[config.mk]
export PLATFORM = asap7
export DESIGN_NAME = data_2x2_inv_transform
export DESIGN_NICKNAME = d
export VERILOG_FILES = /design/src/rtl/data_2x2_inv_transform.sv
export SDC_FILE = /design/constraint.sdc
export NUM_CORES = 2
export LEC_CHECK = 0
export BUFFER_PORTS_ARGS = -buffer_cell BUFx4_ASAP7_75t_R
export CAP_MARGIN = 0
export CELL_PAD_IN_SITES_DETAIL_PLACEMENT = 1
export CELL_PAD_IN_SITES_GLOBAL_PLACEMENT = 2
export CORE_AREA = 1 1 67.8 61.3
export CORNER = BC
export CTS_CLUSTER_DIAMETER = 40
export DETAILED_ROUTE_END_ITERATION = 8
export DIE_AREA = 0 0 68.8 62.3
export HOLD_SLACK_MARGIN = 3.0
export MAX_ROUTING_LAYER = M5
export PLACE_DENSITY_LB_ADDON = 0.12
export SLEW_MARGIN = 20
export SYNTH_ARGS = -nofsm -noshare
export SYNTH_HDL_FRONTEND = slang
export SYNTH_SLANG_ARGS = --single-unit
[constraint.sdc]
# times in ps, capacitances in fF
create_clock -name clk -period 650 [get_ports clk]
set_clock_uncertainty 10 [all_clocks]
set_input_delay 97.5 -clock clk [delete_from_list [all_inputs] [get_ports clk]]
set_output_delay 97.5 -clock clk [all_outputs]
set_load 3 [all_outputs]
[src/rtl/data_2x2_inv_transform.sv]
// Winograd F(2x2,3x3) output transform: accumulates 4x4 product tiles over channels, then Y = A^T*M*A.
// out_valid rises two edges after the in_last beat is accepted; the input stalls in ROW/COL and follows out_ready in OUT.
module data_2x2_inv_transform #(
   parameter int IW    = 16,
   parameter int ACC_W = 24,
   parameter int OW    = ACC_W + 4
) (
   input  logic             clk,
   input  logic             rstn,
   input  logic             in_valid,
   output logic             in_ready,
   input  logic             in_last,
   input  logic [16*IW-1:0] in_data,
   output logic             out_valid,
   input  logic             out_ready,
   output logic [4*OW-1:0]  out_data
);

   localparam int TW = ACC_W + 2;

   typedef enum logic [1:0] {ACC, ROW, COL, OUT} state_t;

   state_t                   state;
   state_t                   state_nxt;
   logic                     first;
   logic                     accept;
   logic signed [ACC_W-1:0]  beat  [16];
   logic signed [ACC_W-1:0]  acc   [16];
   logic signed [TW-1:0]     t0    [4];
   logic signed [TW-1:0]     t1    [4];
   logic signed [TW-1:0]     t0_nxt[4];
   logic signed [TW-1:0]     t1_nxt[4];
   logic        [4*OW-1:0]   y_nxt;

   assign accept = in_valid & in_ready;

   always_ff @(posedge clk or negedge rstn) begin
      if (!rstn) state <= ACC;
      else       state <= state_nxt;
   end

   always_comb begin
      state_nxt = state;
      in_ready  = 1'b0;
      out_valid = 1'b0;
      case (state)
         ACC: begin
            in_ready = 1'b1;
            if (in_valid && in_last) state_nxt = ROW;
         end
         ROW: state_nxt = COL;
         COL: state_nxt = OUT;
         OUT: begin
            out_valid = 1'b1;
            in_ready  = out_ready;
            if (out_ready) state_nxt = (in_valid && in_last) ? ROW : ACC;
         end
         default: state_nxt = ACC;
      endcase
   end

   always_comb begin
      for (int i = 0; i < 16; i++) begin
         beat[i] = {{(ACC_W-IW){in_data[i*IW+IW-1]}}, in_data[i*IW +: IW]};
      end
   end

   // Accumulators are free once stage 1 has captured them, so OUT may reload them.
   always_ff @(posedge clk or negedge rstn) begin
      if (!rstn) begin
         first <= 1'b1;
         for (int i = 0; i < 16; i++) acc[i] <= '0;
      end else if (accept) begin
         first <= in_last;
         for (int i = 0; i < 16; i++) acc[i] <= first ? beat[i] : acc[i] + beat[i];
      end
   end

   always_comb begin
      for (int c = 0; c < 4; c++) begin
         logic signed [TW-1:0] a0, a1, a2, a3;
         a0 = {{2{acc[c][ACC_W-1]}},    acc[c]};
         a1 = {{2{acc[4+c][ACC_W-1]}},  acc[4+c]};
         a2 = {{2{acc[8+c][ACC_W-1]}},  acc[8+c]};
         a3 = {{2{acc[12+c][ACC_W-1]}}, acc[12+c]};
         t0_nxt[c] = a0 + a1 + a2;
         t1_nxt[c] = a1 - a2 - a3;
      end
   end

   always_ff @(posedge clk or negedge rstn) begin
      if (!rstn) begin
         for (int c = 0; c < 4; c++) begin
            t0[c] <= '0;
            t1[c] <= '0;
         end
      end else if (state == ROW) begin
         for (int c = 0; c < 4; c++) begin
            t0[c] <= t0_nxt[c];
            t1[c] <= t1_nxt[c];
         end
      end
   end

   always_comb begin
      logic signed [OW-1:0] e0 [4];
      logic signed [OW-1:0] e1 [4];
      for (int c = 0; c < 4; c++) begin
         e0[c] = {{(OW-TW){t0[c][TW-1]}}, t0[c]};
         e1[c] = {{(OW-TW){t1[c][TW-1]}}, t1[c]};
      end
      y_nxt            = '0;
      y_nxt[0*OW +: OW] = e0[0] + e0[1] + e0[2];
      y_nxt[1*OW +: OW] = e0[1] - e0[2] - e0[3];
      y_nxt[2*OW +: OW] = e1[0] + e1[1] + e1[2];
      y_nxt[3*OW +: OW] = e1[1] - e1[2] - e1[3];
   end

   always_ff @(posedge clk or negedge rstn) begin
      if (!rstn)             out_data <= '0;
      else if (state == COL) out_data <= y_nxt;
   end

endmodule

[asap7_excerpts/config.mk]
# Excerpt of asap7/config.mk
# A value set with ?= is a default, which the design's own settings replace.
export DONT_USE_CELLS          = *x1p*_ASAP7* *xp*_ASAP7*
export DONT_USE_CELLS          += SDF* ICG*
export IO_PLACER_H             ?= M4
export IO_PLACER_V             ?= M5
export PLACE_DENSITY ?= 0.60
export MIN_ROUTING_LAYER       ?= M2
export MIN_CLK_ROUTING_LAYER   ?= M4
export MAX_ROUTING_LAYER       ?= M7
[asap7_excerpts/tech.lef]
# Excerpt of asap7/lef/asap7_tech_1x_201209.lef
LAYER M2
  TYPE ROUTING ;
  DIRECTION HORIZONTAL ;
  WIDTH 0.018 ;
  PITCH 0.045 0.036 ;
END M2
LAYER M3
  TYPE ROUTING ;
  DIRECTION VERTICAL ;
  PITCH 0.036 ;
  WIDTH 0.018 ;
END M3
LAYER M4
  TYPE ROUTING ;
  DIRECTION HORIZONTAL ;
  PITCH 0.048 ;
  WIDTH 0.024 ;
END M4
LAYER M5
  TYPE ROUTING ;
  DIRECTION VERTICAL ;
  PITCH 0.048 ;
  WIDTH 0.024 ;
END M5
LAYER M6
  TYPE ROUTING ;
  DIRECTION HORIZONTAL ;
  PITCH 0.064 ;
  WIDTH 0.032 ;
END M6
LAYER M7
  TYPE ROUTING ;
  DIRECTION VERTICAL ;
  PITCH 0.064 ;
  WIDTH 0.032 ;
  TYPE ROUTING ;
  DIRECTION VERTICAL ;
END M7
# Excerpt of asap7/lef/asap7sc7p5t_28_R_1x_220121a.lef
SITE asap7sc7p5t
  CLASS CORE ;
  SIZE 0.054 BY 0.270 ;
END asap7sc7p5t
[asap7_excerpts/setRC.tcl]
# Excerpt of asap7/setRC.tcl
# kohm/um and fF/um, for estimates until the routed wires are extracted.
set_layer_rc -layer M2 -resistance 4.62311E-02 -capacitance 1.84542E-01
set_layer_rc -layer M3 -resistance 3.63251E-02 -capacitance 1.53955E-01
set_layer_rc -layer M4 -resistance 2.03083E-02 -capacitance 1.89434E-01
set_layer_rc -layer M5 -resistance 1.93005E-02 -capacitance 1.71593E-01
set_layer_rc -layer M6 -resistance 1.18619E-02 -capacitance 1.76146E-01
set_layer_rc -layer M7 -resistance 1.25311E-02 -capacitance 1.47030E-01
set_wire_rc -signal -resistance 3.23151E-02 -capacitance 1.73323E-01
set_wire_rc -clock -resistance 5.13971E-02 -capacitance 1.44549E-01
[asap7_excerpts/cells.lib]
/* An excerpt, not the whole library; the values are those that the flow read. It holds, for a
   selection of cell families, the type with the most total area after synthesis. It also covers
   part of the worst setup path after layout. Delay tables are given for some arcs of that path, cut
   to the rows and columns near its slews and loads. Of an arc's conditions, only those that set its
   delay on the path are kept. Further tables are examples, with their first few index points only.
   All files have the units and conditions of the first. Other cells, attributes and tables are
   omitted. */
/* asap7/lib/NLDM/asap7sc7p5t_AO_RVT_FF_nldm_211120.lib.gz */
library (asap7sc7p5t_AO_RVT_FF_nldm_211120) {
  delay_model : table_lookup;
  capacitive_load_unit (1,ff);
  leakage_power_unit : "1pW";
  time_unit : "1ps";
  voltage_unit : "1V";
  nom_temperature : 0;
  nom_voltage : 0.77;
  operating_conditions (PVT_0P77V_0C) {
    process : 1;
    temperature : 0;
    voltage : 0.77;
  }
  lu_table_template (delay_template_7x7_x1) {
    variable_1 : input_net_transition;
    variable_2 : total_output_net_capacitance;
  }
  power_lut_template (power_template_7x7_x1) {
    variable_1 : input_transition_time;
    variable_2 : total_output_net_capacitance;
  }
  cell (AO21x1_ASAP7_75t_R) {
    area : 0.08748;
    leakage_power () {
      value : 82.0151;
    }
    pin (Y) {
      direction : output;
      function : "(A1 * A2) + (B)";
      timing () {
        related_pin : "B";
        timing_sense : positive_unate;
        timing_type : combinational;
        when : "(!A1 * A2)";
        cell_rise (delay_template_7x7_x1) {
          index_1 ("10, 20, 40");
          index_2 ("0.72, 1.44, 2.88, 5.76");
          values ( \
            "11.8318, 13.9384, 17.8686, 25.4949", \
            "13.9533, 16.1035, 20.0729, 27.7224", \
            "16.7949, 18.9545, 22.9151, 30.5959" \
          );
        }
      }
      internal_power () {
        related_pin : "B";
        when : "(!A1 * !A2)";
        rise_power (power_template_7x7_x1) {
          index_1 ("5, 10");
          index_2 ("0.72, 1.44, 2.88");
          values ( \
            "0.124563, 0.130423, 0.135505", \
            "0.118582, 0.123404, 0.128664" \
          );
        }
      }
    }
    pin (A1) {
      direction : input;
      capacitance : 0.620008;
    }
    pin (A2) {
      direction : input;
      capacitance : 0.634173;
    }
    pin (B) {
      direction : input;
      capacitance : 0.634463;
    }
  }
}
/* asap7/lib/NLDM/asap7sc7p5t_INVBUF_RVT_FF_nldm_220122.lib.gz */
library (asap7sc7p5t_INVBUF_RVT_FF_nldm_211120) {
  lu_table_template (delay_template_7x7_x1) {
    variable_1 : input_net_transition;
    variable_2 : total_output_net_capacitance;
  }
  cell (BUFx6f_ASAP7_75t_R) {
    area : 0.1458;
    pin (Y) {
      direction : output;
      function : "A";
      timing () {
        related_pin : "A";
        timing_sense : positive_unate;
        timing_type : combinational;
        cell_rise (delay_template_7x7_x1) {
          index_1 ("80, 160, 320");
          index_2 ("46.08, 92.16, 184.32");
          values ( \
            "44.03, 64.9119, 106.453", \
            "50.11, 70.8639, 112.367", \
            "57.3144, 77.7961, 119.399" \
          );
        }
      }
    }
    pin (A) {
      direction : input;
      capacitance : 1.33316;
    }
  }
  cell (INVx2_ASAP7_75t_R) {
    area : 0.05832;
    pin (Y) {
      direction : output;
      function : "!A";
      timing () {
        related_pin : "A";
        timing_sense : negative_unate;
        timing_type : combinational;
        cell_rise (delay_template_7x7_x1) {
          index_1 ("10, 20, 40");
          index_2 ("11.52, 23.04");
          values ( \
            "19.9639, 35.1223", \
            "23.4689, 38.5453", \
            "30.3434, 45.7047" \
          );
        }
      }
    }
    pin (A) {
      direction : input;
      capacitance : 1.32045;
    }
  }
}
/* asap7/lib/NLDM/asap7sc7p5t_OA_RVT_FF_nldm_211120.lib.gz */
library (asap7sc7p5t_OA_RVT_FF_nldm_211120) {
  cell (OA21x2_ASAP7_75t_R) {
    area : 0.10206;
    leakage_power () {
      value : 118.393;
    }
    pin (Y) {
      direction : output;
      function : "(A1 * B) + (A2 * B)";
    }
    pin (A1) {
      direction : input;
      capacitance : 0.618357;
    }
    pin (A2) {
      direction : input;
      capacitance : 0.64849;
    }
    pin (B) {
      direction : input;
      capacitance : 0.636321;
    }
  }
}
/* asap7/lib/NLDM/asap7sc7p5t_SIMPLE_RVT_FF_nldm_211120.lib.gz */
library (asap7sc7p5t_SIMPLE_RVT_FF_nldm_250407) {
  lu_table_template (delay_template_7x7) {
    variable_1 : input_net_transition;
    variable_2 : total_output_net_capacitance;
  }
  cell (AND2x6_ASAP7_75t_R) {
    area : 0.17496;
    pin (Y) {
      direction : output;
      function : "(A * B)";
      timing () {
        related_pin : "B";
        timing_sense : positive_unate;
        timing_type : combinational;
        cell_rise (delay_template_7x7) {
          index_1 ("80, 160");
          index_2 ("46.08, 92.16, 184.32, 368.64");
          values ( \
            "52.1193, 72.8849, 113.723, 195.42", \
            "59.2775, 79.9295, 120.92, 202.665" \
          );
        }
      }
    }
    pin (A) {
      direction : input;
      capacitance : 1.12803;
    }
    pin (B) {
      direction : input;
      capacitance : 1.08689;
    }
  }
}
/* asap7/lib/NLDM/asap7sc7p5t_SEQ_RVT_FF_nldm_220123.lib */
library (asap7sc7p5t_SEQ_RVT_FF_nldm_220123) {
  lu_table_template (delay_template_7x7) {
    variable_1 : input_net_transition;
    variable_2 : total_output_net_capacitance;
  }
  power_lut_template (passive_power_template_7x1) {
    variable_1 : input_transition_time;
  }
  cell (DFFASRHQNx1_ASAP7_75t_R) {
    area : 0.37908;
    leakage_power () {
      value : 190.671;
    }
    pin (QN) {
      direction : output;
      function : "IQN";
      timing () {
        related_pin : "CLK";
        timing_sense : non_unate;
        timing_type : rising_edge;
        cell_fall (delay_template_7x7) {
          index_1 ("5, 10, 20");
          index_2 ("1.44, 2.88, 5.76, 11.52");
          values ( \
            "40.4407, 46.7566, 56.3899, 71.9257", \
            "41.9779, 48.2945, 57.9249, 73.4601", \
            "44.7739, 51.0991, 60.73, 76.2625" \
          );
        }
      }
    }
    pin (CLK) {
      direction : input;
      capacitance : 0.503152;
      internal_power () {
        when : "(!D * !RESETN * !SETN * !QN)";
        rise_power (passive_power_template_7x1) {
          index_1 ("5, 10, 20");
          values ( \
            "0.3345, 0.32966, 0.324972" \
          );
        }
      }
    }
    pin (D) {
      direction : input;
      capacitance : 0.623429;
    }
    pin (RESETN) {
      direction : input;
      capacitance : 0.802909;
    }
    pin (SETN) {
      direction : input;
      capacitance : 1.16446;
    }
    ff (IQN,IQNN) {
      clear : "!SETN";
      clocked_on : "CLK";
      next_state : "!D";
      preset : "!RESETN";
    }
  }
}
Use of the excerpt's cells after synthesis
{ "synth_cell_usage": {"columns": ["cell", "n", "area_um2"], "rows": [
  ["DFFASRHQNx1", 707, 268.010],
  ["AO21x1", 1125, 98.415],
  ["OA21x2", 719, 73.381],
  ["INVx2", 64, 3.732],
  ["BUFx6f", 19, 2.770],
  ["types not in the excerpt (50)", 7136, 751.920],
  ["all cells", 9770, 1198.228]
]} }

Slew, load and delay along the final worst setup path
Loads are pin plus wire capacitance. Wire resistance can move a delay away from a plain table lookup.
{ "layout_launch": {"path_type": "reg-to-reg", "launch_clk_at_ps": 88.2} }
{ "layout_arcs": {"columns": ["cell", "arc", "edges", "wire_delay_in_ps", "input_slew_ps", "fanout", "load_cap_fF", "cell_delay_ps", "out_arrival_ps"], "rows": [
  ["DFFASRHQNx1", "CLK->QN", "rise->fall", 0.0, 14.3, 3, 4.54, 54.5, 142.7],
  ["INVx2", "A->Y", "fall->rise", 1.2, 37.5, 21, 19.14, 37.8, 181.6],
  ["AND3x1", "A->Y", "rise->rise", 3.5, 66.7, 1, 1.05, 27.7, 212.8],
  ["AO21x1", "B->Y", "rise->rise", 0.1, 12.5, 2, 3.40, 19.2, 232.2],
  ["BUFx3", "A->Y", "rise->rise", 1.4, 25.3, 29, 42.19, 36.7, 270.3],
  ["AND2x6", "B->Y", "rise->rise", 16.0, 108.9, 105, 116.35, 67.4, 353.6],
  ["BUFx6f", "A->Y", "rise->rise", 35.8, 172.4, 60, 56.96, 34.9, 424.3],
  ["AND3x1", "C->Y", "rise->rise", 53.6, 173.7, 1, 0.69, 27.2, 505.1],
  ["AO21x1", "B->Y", "rise->rise", 0.0, 11.2, 1, 0.99, 12.8, 518.0],
  ["AO21x1", "A2->Y", "rise->rise", 0.1, 10.1, 1, 0.84, 14.2, 532.3]
]} }
{ "layout_path_end": {"t_arrival_ps": 532.4, "required_ps": 712.1, "path_slack_ps": 179.7} }

==> results.toml <==
[die]
die_w_um = 68.8
core_mm2 = 0.00402
die_y_um = 62.3
dieArea_mm2 = 0.00429
rows = 223
io_pins = 375
initial_core_util_pct = 29.8

[global_routing]
grt_max_degree = 106
grt_usage_pct = 15.5
grt_pass1_wl_um = 61100
first_global_vias = 87200
grt_overflow = 0

[clock_tree]
insertion_delay_ps = 93
cts_tree = "built"
postCtsSetupBuffers = 0
cts_buffer_depth = 3
cts_root_buf = "BUFx16f"
htree_num_levels = 2
cts_buffers = 49
cts_sinks = 707
clk_pin_slew_ps = 16

[synthesis]
syn_area_per_cell_um2 = 0.123
ys_seq_area_share_pct = 22.4
synth.cell_area_mm2 = 0.00120
synth_warnings = 1
ys_ff_latch = 707
netlist_instances = 9770
ys_types = 55

[worst_setup_path]
end_kind = "register"
worstPathMaxFanout = 105
crit_path_start = "state[1]"
critical_path_arrival_ps = 532
cp.required_ps = 712
rr_startpoint = "state[1]"
worstSetupPathType = "register to register"
start_kind = "register"

[route]
wl_m3_um = 20600
vias = 97700
m4WireLength_um = 3760
postRouteAntennaNets = 0
drtPass1Iterations = 6
drt-m2-wl_um = 18800
wl_per_cell_um = 3.94
drt_first_iter_violations = 2575
wirelength_um = 44300
drt-vias-per-instance = 8.69
maxUsedRoutingLayer = "M5"
post-route-drc-count = 0

[layout]
layout_commonest_cell = "AO21x1"
final_cell_mix = "1125 x AO21x1, 1075 x INVx1, 719 x OA21x2"
layout-drive-gt1-share_pct = 36.0
utilization_pct = 32.1
fin_nets = 11100
area_growth_pct = 7.72
antennaDiodeCount = 0

[placement]
port-buffer-count = 374
dp_hpwl_um = 35500
place.gp.congestion = 0.665

[timing]
min_period_over_period_pct = 72.4
timing.slew.headroom_pct = 20.4
finalSetupTns_ps = 0
finalHoldViolations = 0
rsz0062_at_grt = "no"
fmax_mhz = 2130
worst_pin_slew_ps = 255
slew_viol_final = 0
fin_crit_ps = 470
setup_viol = 0

[min_path]
hold_start = "in_data[88]"
hp-class = "primary input to register"

[job]
maxCapViolCount = 0

[outcome]
status = "complete, no violations"
-- timing repair --
| action | 4_1_cts | 5_1_grt |
|---|---|---|
| hold endpoints to repair | 99 | 0 |
| gates resized for setup | 0 | 0 |
| hold buffers | 72 | 0 |
-- cells in the mapped netlist (all sizes together) --
cell type	number	area, um^2
AND2	453	40.0
AND3	579	50.7
AND4	65	6.63
AND5	22	2.57
AO21	1127	98.6
AO211	18	4.20
AO22	70	9.20
AO221	172	25.1
AO222	9	1.57
AO31	32	7.46
AO32	248	28.9
AOI21	100	11.7
AOI211	35	6.12
AOI22	21	3.06
AOI221	11	2.25
BUF	526	40.4
DFFASRHQN	707	268
FA	322	65.7
INV	1144	51.1
MAJ	470	61.7
NAND2	512	45.2
NAND3	30	5.07
NOR2	335	29.3
NOR3	22	3.53
OA21	719	73.4
OA211	232	27.1
OA22	25	3.65
OA222	1	0.175
OA31	42	9.19
OAI21	309	36.0
OAI22	7	1.02
OR2	365	32.0
OR3	166	14.6
OR4	90	9.20
OR5	40	4.67
TIEHI	1	0.0437
XNOR2	439	70.6
XOR2	304	48.8
-- metrics by stage --
step | instance area, um^2 | instances | setup WS (ps) | hold slack (ps)
floorplan | 1230 | 10500 | 239 | 28.0
global placement | 1260 | 11100 | 155 | 29.7
detailed placement | 1260 | 11100 | 155 | 30.0
CTS | 1290 | 11200 | 184 | 3.06
global route | 1290 | 11300 | 171 | 18.3
finish | 1290 | 11300 | 180 | 28.1
-- flip-flops by register name, summed over array words and instances (netlist names) --
| register | count |
|---|---|
| first | 1 |
| state | 2 |
| acc | 384 |
| t0 | 104 |
| t1 | 104 |
| out_data | 112 |
-- kinds of logic after synthesis --
family / share of synthesized area (%)
AOI/OAI and AO/OA: 29.1
xor gates and xnor gates: 9.96
adders and majority gates: 10.6
buffers and inverters: 7.63
DFF: 22.4
other: 0.00365
and+or+nand+nor: 20.3
-- final cells by class --
cell class	instances	area, um^2
clock inverter	24	3.22
sequential	707	268
tap	671	19.6
inverter	1144	51.1
multi-input combinational	7392	839
tie	707	30.9
clock buffer	67	24.4
fill	22700	2730
timing repair buffer	538	54.5
-- path summary, 6_finish.rpt --
kind,end,slack [ps],depth (start not counted)
worst max register to register,acc[219],180,9
min in group asynchronous,acc[129],39,2
worst min register to register,out_data[27],30,1
worst min-delay path,acc[248],28,3
max in group asynchronous,acc[167],458,3
worst max-delay path,acc[219],180,9
-- critical path, stage by stage (launching register included) --
cell,delay (ps)
DFFASRHQNx1,55
INVx2,38
AND3x1,28
AO21x1,19
BUFx3,37
AND2x6,67
BUFx6f,35
AND3x1,27
AO21x1,13
AO21x1,14
-- routing by layer --
metal	track usage (%)	up-vias
M1	-	34200
M2	29.2	58800
M3	23.4	4303
M4	3.67	438
M5	2.05	0
M6	-	0
M7	-	-
Power is left out: the tool's default activity adds up to more than one toggle a clock period on the data nets, which glitch-free logic cannot reach.
